**src/rtl/cpu4_pkg.sv**
```systemverilog
// Shared opcode map and sequencer state type for the 4-bit CPU.
// Instruction word: opcode in [7:4], immediate operand in [3:0].
package cpu4_pkg;

    localparam logic [3:0] OP_NOP = 4'b0000;
    localparam logic [3:0] OP_LDA = 4'b0001;
    localparam logic [3:0] OP_LDB = 4'b0010;
    localparam logic [3:0] OP_SWP = 4'b0011;
    localparam logic [3:0] OP_ADD = 4'b0100;
    localparam logic [3:0] OP_SUB = 4'b0101;
    localparam logic [3:0] OP_OR  = 4'b0110;
    localparam logic [3:0] OP_AND = 4'b0111;
    localparam logic [3:0] OP_NOT = 4'b1000;
    localparam logic [3:0] OP_JMP = 4'b1001;
    localparam logic [3:0] OP_JOV = 4'b1010;
    localparam logic [3:0] OP_CLO = 4'b1011;
    localparam logic [3:0] OP_HLT = 4'b1111;

    typedef enum logic [2:0] {
        IDLE,
        FETCH,
        DECODE,
        EXEC,
        WB,
        HALT
    } seq_state_t;

    // Opcodes that are forwarded to the external ALU.
    function automatic logic is_alu_op(input logic [3:0] op);
        return (op >= OP_ADD) && (op <= OP_NOT);
    endfunction

endpackage

```
**src/rtl/alu_sequencer_if.sv**
```systemverilog
// Program-ROM and ALU bus between the sequencer (master) and the datapath
// blocks it drives (slave side: ROM and external ALU).
interface alu_sequencer_if #(
    parameter int unsigned PC_W = 4
);
    logic [PC_W-1:0] rom_addr;
    logic            rom_en;
    logic [7:0]      rom_data;
    logic [3:0]      alu_op;
    logic [3:0]      alu_a;
    logic [3:0]      alu_b;
    logic [3:0]      alu_result;
    logic            alu_ovf;

    modport master (
        output rom_addr, rom_en, alu_op, alu_a, alu_b,
        input  rom_data, alu_result, alu_ovf
    );

    modport slave (
        input  rom_addr, rom_en, alu_op, alu_a, alu_b,
        output rom_data, alu_result, alu_ovf
    );
endinterface

```
**src/rtl/alu_sequencer.sv**
```systemverilog
// Multi-cycle control FSM for the 4-bit CPU: fetches from a synchronous ROM,
// owns A/B/PC, drives the external ALU and writes results back (4 cycles/instr).
module alu_sequencer
    import cpu4_pkg::*;
#(
    parameter int unsigned    PC_W     = 4,
    parameter logic [PC_W-1:0] RESET_PC = '0
) (
    input  logic                clk,
    input  logic                rst,
    input  logic                start,
    alu_sequencer_if.master     bus,
    output logic [3:0]          acc_out,
    output logic                ovf_flag,
    output logic                busy,
    output logic                halted
);

    seq_state_t      state_q, state_d;
    logic [PC_W-1:0] pc_q, pc_d;
    logic [PC_W-1:0] next_pc_q, next_pc_d;
    logic [3:0]      a_q, a_d;
    logic [3:0]      b_q, b_d;
    logic [7:0]      ir_q, ir_d;
    logic            ovf_q, ovf_d;
    logic            rom_en_q, rom_en_d;
    logic [3:0]      alu_op_q, alu_op_d;
    logic            busy_q, busy_d;
    logic            halted_q, halted_d;

    always_comb begin
        state_d   = state_q;
        pc_d      = pc_q;
        next_pc_d = next_pc_q;
        a_d       = a_q;
        b_d       = b_q;
        ir_d      = ir_q;
        ovf_d     = ovf_q;

        unique case (state_q)
            IDLE, HALT: begin
                if (start) begin
                    state_d = FETCH;
                    pc_d    = RESET_PC;
                    ovf_d   = 1'b0;
                end
            end
            FETCH:  state_d = DECODE;
            DECODE: begin
                ir_d    = bus.rom_data;
                state_d = EXEC;
            end
            EXEC: begin
                state_d   = WB;
                next_pc_d = pc_q + PC_W'(1);
                case (ir_q[7:4])
                    OP_LDA: a_d = ir_q[3:0];
                    OP_LDB: b_d = ir_q[3:0];
                    OP_SWP: begin
                        a_d = b_q;
                        b_d = a_q;
                    end
                    OP_ADD, OP_SUB, OP_OR, OP_AND, OP_NOT: begin
                        // On overflow the ALU result is discarded; A keeps its value.
                        if (bus.alu_ovf) ovf_d = 1'b1;
                        else             a_d   = bus.alu_result;
                    end
                    OP_JMP: next_pc_d = PC_W'(ir_q[3:0]);
                    OP_JOV: begin
                        if (ovf_q) next_pc_d = PC_W'(ir_q[3:0]);
                        ovf_d = 1'b0;
                    end
                    OP_CLO: ovf_d = 1'b0;
                    default: ;
                endcase
            end
            WB: begin
                pc_d    = next_pc_q;
                state_d = (ir_q[7:4] == OP_HLT) ? HALT : FETCH;
            end
            default: state_d = IDLE;
        endcase

        // Outputs are decoded from the next state so they register in step with it.
        rom_en_d = (state_d == FETCH);
        busy_d   = (state_d inside {FETCH, DECODE, EXEC, WB});
        halted_d = (state_d == HALT);
        alu_op_d = ((state_d == EXEC) && is_alu_op(ir_d[7:4])) ? ir_d[7:4] : OP_NOP;
    end

    always_ff @(posedge clk or posedge rst) begin
        if (rst) begin
            state_q   <= IDLE;
            pc_q      <= RESET_PC;
            next_pc_q <= RESET_PC;
            a_q       <= '0;
            b_q       <= '0;
            ir_q      <= '0;
            ovf_q     <= 1'b0;
            rom_en_q  <= 1'b0;
            alu_op_q  <= OP_NOP;
            busy_q    <= 1'b0;
            halted_q  <= 1'b0;
        end else begin
            state_q   <= state_d;
            pc_q      <= pc_d;
            next_pc_q <= next_pc_d;
            a_q       <= a_d;
            b_q       <= b_d;
            ir_q      <= ir_d;
            ovf_q     <= ovf_d;
            rom_en_q  <= rom_en_d;
            alu_op_q  <= alu_op_d;
            busy_q    <= busy_d;
            halted_q  <= halted_d;
        end
    end

    assign bus.rom_addr = pc_q;
    assign bus.rom_en   = rom_en_q;
    assign bus.alu_op   = alu_op_q;
    assign bus.alu_a    = a_q;
    assign bus.alu_b    = b_q;
    assign acc_out      = a_q;
    assign ovf_flag     = ovf_q;
    assign busy         = busy_q;
    assign halted       = halted_q;

endmodule

```
**src/flat_wrapper.sv**
```systemverilog
// flat-port wrapper written by rule: the top's interface ports become plain ports
module alu_sequencer_flat import cpu4_pkg::*;
#(
    parameter int unsigned    PC_W     = 4,
    parameter logic [PC_W-1:0] RESET_PC = '0
)
  (clk, rst, start, acc_out, ovf_flag, busy, halted, bus_rom_addr, bus_rom_en, bus_alu_op, bus_alu_a, bus_alu_b, bus_rom_data, bus_alu_result, bus_alu_ovf);
  alu_sequencer_if #(.PC_W(PC_W)) bus_i ();
  input  logic clk;
  input  logic rst;
  input  logic start;
  output logic [3:0] acc_out;
  output logic ovf_flag;
  output logic busy;
  output logic halted;
  output wire logic [$bits(bus_i.rom_addr)-1:0] bus_rom_addr;
  output wire logic [$bits(bus_i.rom_en)-1:0] bus_rom_en;
  output wire logic [$bits(bus_i.alu_op)-1:0] bus_alu_op;
  output wire logic [$bits(bus_i.alu_a)-1:0] bus_alu_a;
  output wire logic [$bits(bus_i.alu_b)-1:0] bus_alu_b;
  input wire logic [$bits(bus_i.rom_data)-1:0] bus_rom_data;
  input wire logic [$bits(bus_i.alu_result)-1:0] bus_alu_result;
  input wire logic [$bits(bus_i.alu_ovf)-1:0] bus_alu_ovf;
  assign bus_rom_addr = bus_i.rom_addr;
  assign bus_rom_en = bus_i.rom_en;
  assign bus_alu_op = bus_i.alu_op;
  assign bus_alu_a = bus_i.alu_a;
  assign bus_alu_b = bus_i.alu_b;
  assign bus_i.rom_data = bus_rom_data;
  assign bus_i.alu_result = bus_alu_result;
  assign bus_i.alu_ovf = bus_alu_ovf;
  alu_sequencer #(.PC_W(PC_W), .RESET_PC(RESET_PC)) u_core (.clk(clk), .rst(rst), .start(start), .bus(bus_i), .acc_out(acc_out), .ovf_flag(ovf_flag), .busy(busy), .halted(halted));
endmodule
```
**config.mk**
```make
export PLATFORM = ihp-sg13g2
export DESIGN_NAME = alu_sequencer_flat
export DESIGN_NICKNAME = d
export VERILOG_FILES = /design/src/rtl/cpu4_pkg.sv /design/src/rtl/alu_sequencer_if.sv /design/src/rtl/alu_sequencer.sv /design/src/flat_wrapper.sv
export SDC_FILE = /design/constraint.sdc
export NUM_CORES = 1
export LEC_CHECK = 0
export ABC_AREA = 1
export BUFFER_PORTS_ARGS = -buffer_cell sg13g2_buf_2
export CORE_AREA = 35 35 171 107
export CTS_BUF_LIST = sg13g2_buf_4
export CTS_CLUSTER_DIAMETER = 100
export CTS_CLUSTER_SIZE = 5
export DETAILED_ROUTE_END_ITERATION = 12
export DIE_AREA = 0 0 206 142
export GPL_ROUTABILITY_DRIVEN = 0
export HOLD_SLACK_MARGIN = 0.02
export SKIP_CTS_REPAIR_TIMING = 1
export SLEW_MARGIN = 15
export SYNTH_ARGS = -nofsm -noshare
export SYNTH_HDL_FRONTEND = slang
export SYNTH_SLANG_ARGS = --single-unit
export TNS_END_PERCENT = 100
```
**constraint.sdc**
```tcl
create_clock -name clk -period 3 [get_ports clk]
set_input_delay 0.45 -clock clk [delete_from_list [all_inputs] [get_ports clk]]
set_output_delay 0.45 -clock clk [all_outputs]
set_load 0.02 [all_outputs]
```
# Word level (Yosys, flattened, before mapping)
# Index checks and enable logic that the tools add are counted.
[classes]
n_addsub = 1
mux = 16
n_eq_ne = 26
n_lt_le_gt_ge = 2
reduce_logical = 15
[op_table]
columns = ["cell", "count"]
rows = [
  ["$pmux W4 S2", 3],
  ["$eq A4 B4 Y1 const B", 5],
  ["$eq A4 B3 Y1 const B", 4],
  ["$mux W4", 4],
  ["$pmux W3 S5", 1],
  ["$eq A3 B2 Y1 const B", 4],
  ["$eq A3 B3 Y1 const B", 4],
  ["$pmux W4 S3", 1],
  ["$eq A4 B2 Y1 const B", 2],
  ["$mux W8", 1],
  ["$eq A3 B1 Y1 const B", 2],
  ["$mux W3", 2],
  ["$ne A3 B3 Y1 const B", 2],
  ["$reduce_bool A2 Y1", 3],
  ["$reduce_or A5 Y1", 1],
  ["$add A4 B1 Y4 const B", 1],
  ["$eq A4 B1 Y1 const B", 1],
  ["$ge A4 B3 Y1 const B", 1],
  ["$le A4 B4 Y1 const B", 1],
  ["$ne A2 B2 Y1 const B", 2],
  ["$pmux W1 S2", 2],
  ["$reduce_and A2 Y1", 2],
  ["$reduce_and A4 Y1", 1],
  ["$reduce_bool A4 Y1", 1],
  ["6 further kinds", 9],
]
[totals]
inputBits = 16
word_cells = 72
regBits = 35
output_inout_bits = 24

# Logic depth before layout (Yosys ltp)
# Gate-level depths: netlist of the first run.
[depth]
depth_word = 6
ltp_mapped = 10
mapped_depth_nobuf = 10

# Worst setup path after synthesis of the first run
# Ideal clock, no wire load.
[synth_path]
path_kind = "register -> register"
from = "register u_core.state_q[1]"
to = "register u_core.alu_op_q[2], in the netlist u_core.bus.alu_op[2]"
arrival_time_ns = 0.819
synth_period_minus_slack_ns = 0.942
path_slack_ns = 2.058
path_stages_with_launch = 7
cell_sequence = "dfrbpq_1 nand3_1 buf_4 buf_16 o21ai_1 nand3_1 a21oi_1"
[synth_between]
elab_chain_cells = 6
[synth_rtl]
columns = ["item", "line", "text"]
rows = [
  ["start: declaration", "alu_sequencer.sv:19", "seq_state_t state_q, state_d;"],
  ["start signal: assignment", "alu_sequencer.sv:105", "state_q <= state_d;"],
  ["$eq A3 B2 Y1, or another cell as far along", "alu_sequencer.sv:40", "unique case (state_q)"],
  ["$mux W8 / $reduce_or A2 Y1 (equally long branches)", "alu_sequencer.sv:40", ""],
  ["$ge A4 B3 Y1, or another cell as far along", "cpu4_pkg.sv:30", "return (op >= OP_ADD) && (op <= OP_NOT);"],
  ["$logic_and A1 B1 Y1 / $eq A3 B2 Y1 (equally long branches)", "cpu4_pkg.sv:30, alu_sequencer.sv:88", ""],
  ["$logic_and A1 B1 Y1", "alu_sequencer.sv:88", "alu_op_d = ((state_d == EXEC) && is_alu_op(ir_d[7:4])) ? ir_d[7:4] : OP_NOP;"],
  ["$mux W4 (*)", "alu_sequencer.sv:88", ""],
  ["named net u_core.alu_op_d[2]", "alu_sequencer.sv:27", "logic [3:0] alu_op_q, alu_op_d;"],
  ["end signal: assignment", "alu_sequencer.sv:113", "alu_op_q <= alu_op_d;"],
  ["end: declaration", "alu_sequencer.sv:27", ""],
]
# The timed path passes the listed nets; every way through them passes the cells marked *.
# A chain may end at the register's enable or synchronous reset.

# Worst setup path after layout of the first run
[layout_path]
from = "register u_core.state_q[1]"
to = "register u_core.alu_op_q[0], in the netlist u_core.bus.alu_op[0]"
# The elaborated chain is that of the path after synthesis.

==> results of run 1 <==
[report_power, final]
group / total (mW) / internal [mW] / switching, mW
clock: 0.228 / 0.115 / 0.113
sequential: 0.979 / 0.872 / 0.107
combinational: 0.564 / 0.215 / 0.349
total: 1.77 / 1.20 / 0.569
[kinds of logic after synthesis]
group | count (synthesis) | share of synthesized area
simple gates | 93 | 0.238
compound gates | 37 | 0.109
flops | 35 | 0.544
buf+inv | 35 | 0.0864
xor+xnor | 2 | 0.00922
mux | 2 | 0.0127
[area by class of cell]
| class | instances | area [µm²] |
|---|---|---|
| clock buffer | 9 | 131 |
| multi-input combinational | 134 | 1160 |
| inverter | 26 | 156 |
| sequential | 35 | 1710 |
| fill | 616 | 5650 |
| clock inverter | 5 | 27.2 |
| timing repair buffer | 46 | 405 |
[placed cells by master (no fill, tap or decap)]
cell type,Yosys,routed
a21oi_1,15,15
a22oi_1,4,4
and2_1,1,1
buf_1,4,7
buf_2,3,39
buf_4,1,9
dfrbpq_1,35,35
inv_1,22,27
inv_2,2,2
inv_4,2,2
mux2_2,2,2
nand2_1,49,49
nand2_2,1,1
nand2b_1,3,3
nand3_1,12,12
nand4_1,1,1
nor2_1,12,12
nor2_2,2,2
nor2b_1,8,8
nor3_2,1,1
nor4_1,2,2
o21ai_1,18,18
or2_1,1,1
xnor2_1,1,1
xor2_1,1,1
[registers in the layout, indices dropped and copies added (netlist names), 3 cells and up]
register	count
u_core.ir_q	8
u_core.bus.alu_op	4
u_core.bus.alu_b	4
u_core.bus.rom_addr	4
u_core.state_q	3
u_core.next_pc_q	4
u_core.acc_out	4
[stage by stage]
step | setup slack (ns) | util | hold slack, ns | cells
CTS | 1.67 | 0.389 | 0.297 | 255
global route | 1.58 | 0.389 | 0.319 | 255
global placement | 1.69 | 0.372 | 0.287 | 241
detailed placement | 1.66 | 0.372 | 0.283 | 241
floorplan | 1.73 | - | 0.267 | 204
finish | 1.72 | 0.389 | 0.294 | 255
[worst max-delay path, stage by stage (launching register included)]
cell and delay (ns):
dfrbpq_1 0.26, nand3_1 0.32, buf_1 0.22, nor2b_1 0.11, inv_1 0.08, nor4_1 0.14
[routing by layer]
| layer | vias to the layer above | track usage | wire length, µm |
|---|---|---|---|
| Metal1 | 786 | - | - |
| Metal2 | 606 | 0.0625 | 3200 |
| Metal3 | 4 | 0.0650 | 3550 |
| Metal4 | 0 | 0 | 6 |
| Metal5 | - | 0 | 0 |
[final timing paths]
| check | from | to | slack [ns] | depth (start not counted) |
|---|---|---|---|---|
| max in group asynchronous | rst | u_core.ir_q[3] | 1.92 | 4 |
| hold / removal | u_core.next_pc_q[2] | u_core.bus.rom_addr[2] | 0.29 | 2 |
| setup reg to reg | u_core.state_q[1] | u_core.bus.alu_op[0] | 1.72 | 5 |
| min in group asynchronous | rst | u_core.next_pc_q[0] | 0.53 | 2 |
| hold reg to reg | u_core.next_pc_q[2] | u_core.bus.rom_addr[2] | 0.29 | 2 |
| setup / recovery | u_core.state_q[1] | u_core.bus.alu_op[0] | 1.72 | 5 |
==> summary.md, run 1 <==
| Metric | Value |
|---|---|
| Shortest clock period the worst path allows after layout | `1.28 ns` |
| HPWL reported at the end of detailed placement | `5470 µm` |
| Largest cells by area after synthesis | `dfrbpq_1 54%, nand2_1 11%, o21ai_1 5.2%, a21oi_1 4.3%, inv_1 3.8%` |
| Highest net fanout along the worst path | `8` |
| Detailed router's first-iteration violation count | `40` |
| Clock-pin slew of the registers on the worst-case setup and hold paths | `0.04 ns` |
| Setup_tns | `0 ns` |
| Number of clock sinks | `35` |
| Instance count of the mapped netlist | `204` |
| Mean Syn Cell Area | `15.4 µm²` |
| Worst Path Arrival | `1.36 ns` |
| Peak supply drop | `6130 µV` |
| Count of input and output buffers | `39` |
| Distinct cell type count of the synthesized netlist | `26` |
| Horizontal die dimension | `206 µm` |
| WP data required | `3.08 ns` |
| Final instance area | `3600 µm²` |
| Clock latency on the worst-skew pair | `0.22 ns` |
| Fraction of synthesized cell area taken by the top area cell type | `0.544` |
| Setup Skew | `0.00317 ns` |
| Residual overflow from global routing | `0` |
| GRT Overall Usage | `0.0320` |
| Core region area | `9240 µm²` |
| Standard-cell row count | `18` |
| H-tree depth | `3` |
| Relative area change from synthesis to final layout | `14.2%` |
| Dominant register cell in the synthesized netlist | `dfrbpq_1` |
| Antenna viol nets, final | `0` |
| Syn Nets | `220` |
| Sequential-to-total area share from yosys stat | `0.544` |
| Run status | `finished, final reports clean` |
| Relative max-transition margin | `0.835` |
| Cell area after placement | `3440 µm²` |
| Count of final max-slew check failures | `0` |
| Floorplan die height | `142 µm` |
| Antenna diode instance count | `0` |
| Die Area | `29300 µm²` |
| Total number of nets in the final design | `268` |
| Global-route wire length before repair | `9920 µm` |
| Kind of start point of the critical path | `flip-flop` |
| Leak | `363 nW` |
| Crit path capture type | `flip-flop` |
| # setup viols final | `0` |
| Detailed-route via count | `1396` |
| Pin count of the biggest net entering global routing | `9` |
| Measured slew at the worst slew-check pin | `0.414 ns` |
| Cell Pwr Density | `492 nW/µm²` |
| Max-fanout violation count | `0` |
| Commonest cells in the synthesized netlist | `49 x nand2_1, 35 x dfrbpq_1, 22 x inv_1, 18 x o21ai_1, 15 x a21oi_1` |
| Leading area contributor after synthesis | `dfrbpq_1` |
| TritonCTS buffer count | `9` |
| Final period util | `0.427` |
| Ports | `40` |
| Synthesis warning total | `1` |
| Share of final-layout standard cells stronger than drive strength 1 | `0.227` |
| Number of antenna violations at the first check in global routing | `0` |
| Most common cell in the synthesized netlist | `nand2_1` |
| Vias in the first global route | `1555` |
| Upper clock frequency limit | `781 MHz` |
| Post-synthesis cell area | `3150 µm²` |
| Wire length after detailed routing | `6760 µm` |
| Number of search-and-repair iterations in the first detailed-routing pass | `4` |
| Starting Density | `0.341` |
| Cell at the root of the clock tree | `buf_4` |
| Setup repair after global routing missed its margin | `false` |
| Class of the tightest hold or removal check | `flip-flop to flip-flop` |
| Final total power | `1.77 mW` |
| Remaining DRCs | `0` |
| Post-synthesis sequential element count | `35` |
| Max-capacitance violation count | `0` |
| Taps Inserted | `0` |
| Setup CP Type | `flip-flop to flip-flop` |
| Hold Fails Final Rpt | `0` |
| Buffer levels on the longest clock path | `2` |
| TritonCTS clock tree | `built` |
| Average wire per cell in the routed design | `26.5 µm` |
| Detailed-route vias per instance | `5.47` |
No activity file was read; power rests on OpenSTA's default activity.
==> run 2: changes to the inputs <==
- clock period: 3 -> 1.1 ns (I/O delays scaled with it)
==> run 2 against run 1 <==
Fmax rose by 28%. Critical path depth rose by 2. Clock-buffer cell count did not move. Global-route usage barely moved. Largest cell class unchanged. Utilization rose by 1.4 points. Final area rose by 3.6%. Largest power group unchanged. Flip-flop and latch count did not move.
==> summary.md, run 2 (synthesis gave the netlist of run 1 again) <==
| Metric | Value |
|---|---|
| Standard-cell row count | `18 (unchanged)` |
| Metal2 routing resource usage after global routing | `0.0617 (-0.000756)` |
| Clock-pin slew of the registers on the worst-case setup and hold paths | `0.04 ns (about the same)` |
| Leak | `358 nW (-1.2%)` |
| Crit path capture type | `flip-flop` |
| Cell Pwr Density | `1330 nW/µm² (+170%)` |
| WP data required | `1.20 ns (-1.88 ns)` |
| Max-fanout violation count | `0 (unchanged)` |
| Largest Register | `u_core.ir_q` |
| Setup_tns | `0 ns (unchanged)` |
| Starting Density | `0.341 (unchanged)` |
| Residual overflow from global routing | `0 (unchanged)` |
| Commonest non-fill, non-tap cell in the layout | `nand2_1` |
| Commonest cells after routing, fill and taps aside | `48 x nand2_1, 43 x buf_2, 30 x dfrbpq_1` |
| Remaining DRCs | `0 (unchanged)` |
| Pin count of the biggest net entering global routing | `9 (unchanged)` |
| Cell at the root of the clock tree | `buf_4` |
| Flip-flop count of the largest register, all copies and words added | `8 (unchanged)` |
| Final total power | `4.97 mW (+180%)` |
| Global-route wire length before repair | `9960 µm (+0.36%)` |
| Antenna viol nets, final | `0 (unchanged)` |
| Setup Skew | `0.00644 ns (+0.00327 ns)` |
| Class of the tightest hold or removal check | `input pin to flip-flop` |
| TritonCTS buffer count | `9 (unchanged)` |
| Number of clock sinks | `35 (unchanged)` |
| Kind of start point of the critical path | `flip-flop` |
| Ports | `40 (unchanged)` |
| Die Area | `29300 µm² (unchanged)` |
| Metal4 track utilization from global routing | `0 (unchanged)` |
| # setup viols final | `0 (unchanged)` |
| Buffer levels on the longest clock path | `2 (unchanged)` |
| TritonCTS clock tree | `built` |
| Measured slew at the worst slew-check pin | `0.188 ns (-0.227 ns)` |
| Share of final-layout standard cells stronger than drive strength 1 | `0.260 (+0.0328)` |
| Fraction of Metal3 tracks used by global routing | `0.0638 (-0.00118)` |
| Busiest layer in global routing | `Metal3` |
| Setup repair after global routing missed its margin | `false` |
| Antenna diode instance count | `0 (unchanged)` |
| Run status | `finished, final reports clean` |
| H-tree depth | `3 (unchanged)` |
| Setup CP Type | `flip-flop to flip-flop` |
| Final period util | `0.910 (+0.483)` |
| GRT Overall Usage | `0.0315 (-0.000498)` |
| Shortest clock period the worst path allows after layout | `1.00 ns (-0.279 ns)` |
| Count of final max-slew check failures | `0 (unchanged)` |
| Peak supply drop | `21800 µV (+250%)` |
| Count of input and output buffers | `39 (unchanged)` |
| Horizontal die dimension | `206 µm (unchanged)` |
| Vias in the first global route | `1578 (+1.5%)` |
| Detailed-route via count | `1477 (+5.8%)` |
| Relative max-transition margin | `0.925 (+0.0905)` |
| Number of placed instances, taps included | `249 (+3.3%)` |
| Core region area | `9240 µm² (unchanged)` |
| Non-filler cells in the finished layout | `269 (+5.5%)` |
| Relative area change from synthesis to final layout | `18.3%` |
| Highest net fanout along the worst path | `8 (unchanged)` |
| Upper clock frequency limit | `999 MHz (+28%)` |
| Floorplan die height | `142 µm (unchanged)` |
| Average wire per cell in the routed design | `25.3 µm (-4.7%)` |
| Wire length after detailed routing | `6790 µm (+0.50%)` |
| Clock latency on the worst-skew pair | `0.23 ns (about the same)` |
| Detailed router's first-iteration violation count | `45 (+13%)` |
| Detailed-route vias per instance | `5.49 (+0.30%)` |
| Number of antenna violations at the first check in global routing | `0 (unchanged)` |
| Number of fill cells | `608 (-1.3%)` |
| HPWL reported at the end of detailed placement | `5450 µm (-0.33%)` |
| Taps Inserted | `0 (unchanged)` |
| Worst Path Arrival | `1.10 ns (-0.26 ns)` |
| Total number of nets in the final design | `282 (+5.2%)` |
| Number of search-and-repair iterations in the first detailed-routing pass | `4 (unchanged)` |
| Max-capacitance violation count | `0 (unchanged)` |
| Hold Fails Final Rpt | `0 (unchanged)` |
run 2: worst max-delay path, cell delays in order (launching register included):
cell and delay (ns):
dfrbpq_1 0.23, inv_4 0.05, nand3_1 0.12, inv_2 0.09, nand3_1 0.07, buf_1 0.15, a21oi_1 0.09, a22oi_1 0.07
run 2: routing by layer:
layer / wire, µm / share of wire
Metal2: 3080 / 0.45
Metal3: 3690 / 0.54
Metal4: 20 / 0.0029
Metal5: 0 / 0
run 2: cell type report:
type	instances	area [µm²]	area share
Timing Repair Buffer	60	521	0.140
Multi-Input combinational cell	134	1170	0.313
Sequential cell	35	1720	0.463
Clock inverter	5	27.2	0.00730
Inverter	26	158	0.0424
Clock buffer	9	131	0.0351
run 2: final timing paths:
kind	from	endpoint	slack, ns	cells past startpoint
max	u_core.state_q[2]	u_core.bus.alu_b[3]	0.1	7
min reg2reg	u_core.next_pc_q[0]	u_core.bus.rom_addr[0]	0.30	2
min	bus_rom_data[1]	u_core.ir_q[1]	0.12	3
max reg2reg	u_core.state_q[2]	u_core.bus.alu_b[3]	0.1	7
max in group asynchronous	rst	u_core.bus.alu_op[1]	0.59	3
min in group asynchronous	rst	u_core.state_q[2]	0.28	2
run 2: power by group:
| group | internal [mW] | total (mW) | switching [mW] |
|---|---|---|---|
| clock | 0.313 | 0.624 | 0.311 |
| sequential | 2.40 | 2.68 | 0.285 |
| combinational | 0.675 | 1.66 | 0.986 |
| total | 3.38 | 4.97 | 1.58 |
run 2: through the flow:
| stage | worst slack, ns | hold WS, ns | cell area [µm²] | util |
|---|---|---|---|---|
| 2_1_floorplan | 0.120 | 0.267 | 3150 | - |
| 3_3_place_gp | 0.0249 | 0.280 | 3510 | 0.380 |
| 3_5_place_dp | 0.0183 | 0.285 | 3510 | 0.380 |
| 4_1_cts | 0.000229 | 0.101 | 3670 | 0.397 |
| 5_1_grt | 0.00517 | 0.102 | 3730 | 0.403 |
| 6_report | 0.0992 | 0.116 | 3730 | 0.403 |
==> run 3: changes to the inputs <==
- CORE_AREA: 35 35 171 107 -> 20 20 156 92
- DIE_AREA: 0 0 206 142 -> 0 0 176 112
- PLACE_DENSITY: not set -> 0.59
==> run 3 against run 2 <==
Clock power is essentially flat. Non-clock buffer count is 1 lower. Flip-flop and latch count stayed put. Register-to-register slack about the same. Fmax decreased by 1.5%. Combinational power is essentially flat. Via count down 0.81%. Critical endpoint is now u_core.acc_out[1]. Largest power group unchanged. Highest routed layer unchanged.
==> summary.md, run 3 (synthesis gave the netlist of run 1 again) <==
| Metric | Value |
|---|---|
| Run status | `finished, final reports clean` |
| Setup repair after global routing missed its margin | `true` |
| Detailed-route vias per instance | `5.47 (-0.44%)` |
| Commonest cells after routing, fill and taps aside | `49 x nand2_1, 41 x buf_2, 31 x dfrbpq_1` |
| Pin count of the biggest net entering global routing | `9 (unchanged)` |
| Average wire per cell in the routed design | `22.9 µm (-9.3%)` |
| Relative area change from synthesis to final layout | `18.7%` |
| Startpoint of the worst setup timing path | `u_core.ir_q[6]` |
| Worst hold path endpoint | `u_core.ir_q[1]` |
| Cell Pwr Density | `1320 nW/µm² (-0.93%)` |
| Sequential share of power | `0.538 (-0.002)` |
| Fraction of Metal3 tracks used by global routing | `0.0882 (+0.0244)` |
| Crit path capture type | `flip-flop` |
| Taps Inserted | `0 (unchanged)` |
| Antenna diode instance count | `0 (unchanged)` |
| Core region area | `9240 µm² (unchanged)` |
| Final instance area | `3740 µm² (+0.34%)` |
| Worst Path Arrival | `1.13 ns (+0.03 ns)` |
| Upper clock frequency limit | `985 MHz (-1.5%)` |
| Hold slack | `0.116 ns (+0.000186 ns)` |
| Highest net fanout along the worst path | `6 (-2)` |
| Remaining DRCs | `0 (unchanged)` |
| Number of antenna violations at the first check in global routing | `0 (unchanged)` |
| Worst Hold Launch | `bus_rom_data[1]` |
| Switching power share of the total | `0.314 (-0.00469)` |
| Kind of start point of the critical path | `flip-flop` |
| Shortest clock period the worst path allows after layout | `1.02 ns (+0.0148 ns)` |
| Metal4 track utilization from global routing | `0 (unchanged)` |
| Wire length after detailed routing | `6140 µm (-9.7%)` |
| Total net switching power | `1.55 mW (-2.1%)` |
| Peak supply drop | `56800 µV (+160%)` |
| Measured slew at the worst slew-check pin | `0.217 ns (+0.0292 ns)` |
| Horizontal die dimension | `176 µm (-15%)` |
| Antenna viol nets, final | `0 (unchanged)` |
| Count of final max-slew check failures | `0 (unchanged)` |
| Starting Density | `0.341 (unchanged)` |
| Clock latency on the worst-skew pair | `0.23 ns (about the same)` |
| Worst slack, placed | `0.0766 ns (+0.0583 ns)` |
| Global-route wire length before repair | `9850 µm (-1.1%)` |
| Reg-to-reg endpoint | `u_core.acc_out[1]` |
| Worst hold path depth | `3 (unchanged)` |
| Class of the tightest hold or removal check | `input pin to flip-flop` |
| WP data required | `1.21 ns (about the same)` |
| GRT Overall Usage | `0.0454 (+0.0139)` |
| Metal2 routing resource usage after global routing | `0.0936 (+0.0319)` |
| Setup Skew | `0.00619 ns (-0.000244 ns)` |
| Max-fanout violation count | `0 (unchanged)` |
| Depth of the worst register-to-register path | `8 (+1)` |
| Detailed router's first-iteration violation count | `61 (+36%)` |
| Setup CP Type | `flip-flop to flip-flop` |
| Setup_tns | `0 ns (unchanged)` |
| Clock-pin slew of the registers on the worst-case setup and hold paths | `0.04 ns (about the same)` |
| Setup slack, reg-to-reg | `0.08 ns (about the same)` |
| Final period util | `0.923 (+0.0135)` |
| TritonCTS buffer count | `9 (unchanged)` |
| Final total power | `4.94 mW (-0.59%)` |
| HPWL reported at the end of detailed placement | `4890 µm (-10%)` |
| Flip-flop count of the largest register, all copies and words added | `8 (unchanged)` |
| Internal Power | `3.39 mW (about the same)` |
| Cell area after placement | `3550 µm² (+1.2%)` |
| Largest Register | `u_core.ir_q` |
| Vias in the first global route | `1623 (+2.9%)` |
| Final worst slack | `0.0844 ns (-0.0148 ns)` |
| Floorplan die height | `112 µm (-21%)` |
| Number of clock sinks | `35 (unchanged)` |
| Number of search-and-repair iterations in the first detailed-routing pass | `3 (-1)` |
| Standard-cell row count | `18 (unchanged)` |
| Reg-to-reg startpoint | `u_core.ir_q[6]` |
| Total number of nets in the final design | `281 (-0.35%)` |
| Combinational cell fraction of total power | `0.335 (about the same)` |
| Buffer levels on the longest clock path | `2 (unchanged)` |
| Busiest layer in global routing | `Metal2` |
| Share of final-layout standard cells stronger than drive strength 1 | `0.254 (-0.00649)` |
| Detailed-route via count | `1465 (-0.81%)` |
| Commonest non-fill, non-tap cell in the layout | `nand2_1` |
| Hold Fails Final Rpt | `0 (unchanged)` |
| Cell at the root of the clock tree | `buf_4` |
| Max-capacitance violation count | `0 (unchanged)` |
| Relative max-transition margin | `0.914 (-0.0116)` |
| Residual overflow from global routing | `0 (unchanged)` |
| Leak | `358 nW (about the same)` |
| # setup viols final | `0 (unchanged)` |
| Ports | `40 (unchanged)` |
| Die Area | `19700 µm² (-33%)` |
| Count of input and output buffers | `39 (unchanged)` |
| Clock power frac | `0.127 (about the same)` |
| TritonCTS clock tree | `built` |
| H-tree depth | `3 (unchanged)` |
## run 3: worst max-delay path by stage
stage | slack [ns] | depth (start not counted) | end
after global placement | 0.07 | 8 | u_core.acc_out[0]
after floorplan | 0.12 | 1 | u_core.acc_out[0]
final | 0.08 | 8 | u_core.acc_out[1]
after global routing | -0.02 | 8 | u_core.acc_out[1]
after CTS | 0.06 | 6 | u_core.bus.alu_op[1]
after detailed placement | 0.08 | 8 | u_core.bus.alu_op[2]
## run 3: stage by stage
stage                     instances  utilization
final                           268        0.405
after global routing            268        0.405
after CTS                       265        0.401
after detailed placement        251        0.384
after global placement          251        0.384
after floorplan                 204            -
## run 3: worst max-delay path: stages (launching register included)
cell,delay (ns)
dfrbpq_1,0.23
nor2_2,0.09
nand3_1,0.18
buf_2,0.14
nor2b_1,0.06
a21oi_1,0.04
nand2_1,0.04
nand2_1,0.06
nand2_1,0.05
## run 3: layout make-up
| class | instances | area (µm²) |
|---|---|---|
| timing repair buffer | 59 | 541 |
| inverter | 26 | 156 |
| clock buffer | 9 | 131 |
| sequential | 35 | 1720 |
| fill | 599 | 5500 |
| multi-input combinational | 134 | 1160 |
| clock inverter | 5 | 27.2 |
## run 3: per-layer routing
| metal | vias up | wire (µm) |
|---|---|---|
| Metal5 | - | 0 |
| Metal4 | 0 | 1 |
| Metal3 | 2 | 3320 |
| Metal2 | 660 | 2810 |
| Metal1 | 803 | - |
## run 3: power by group through the flow
stage / Sequential (mW) / Combinational [mW] / Clock (mW)
6_report: 2.66 / 1.65 / 0.625
5_1_grt: 2.71 / 1.86 / 0.686
4_1_cts: 2.65 / 1.64 / 0.638
3_5_place_dp: 2.67 / 1.63 / 0
3_3_place_gp: 2.66 / 1.63 / 0
2_1_floorplan: 2.74 / 1.05 / 0
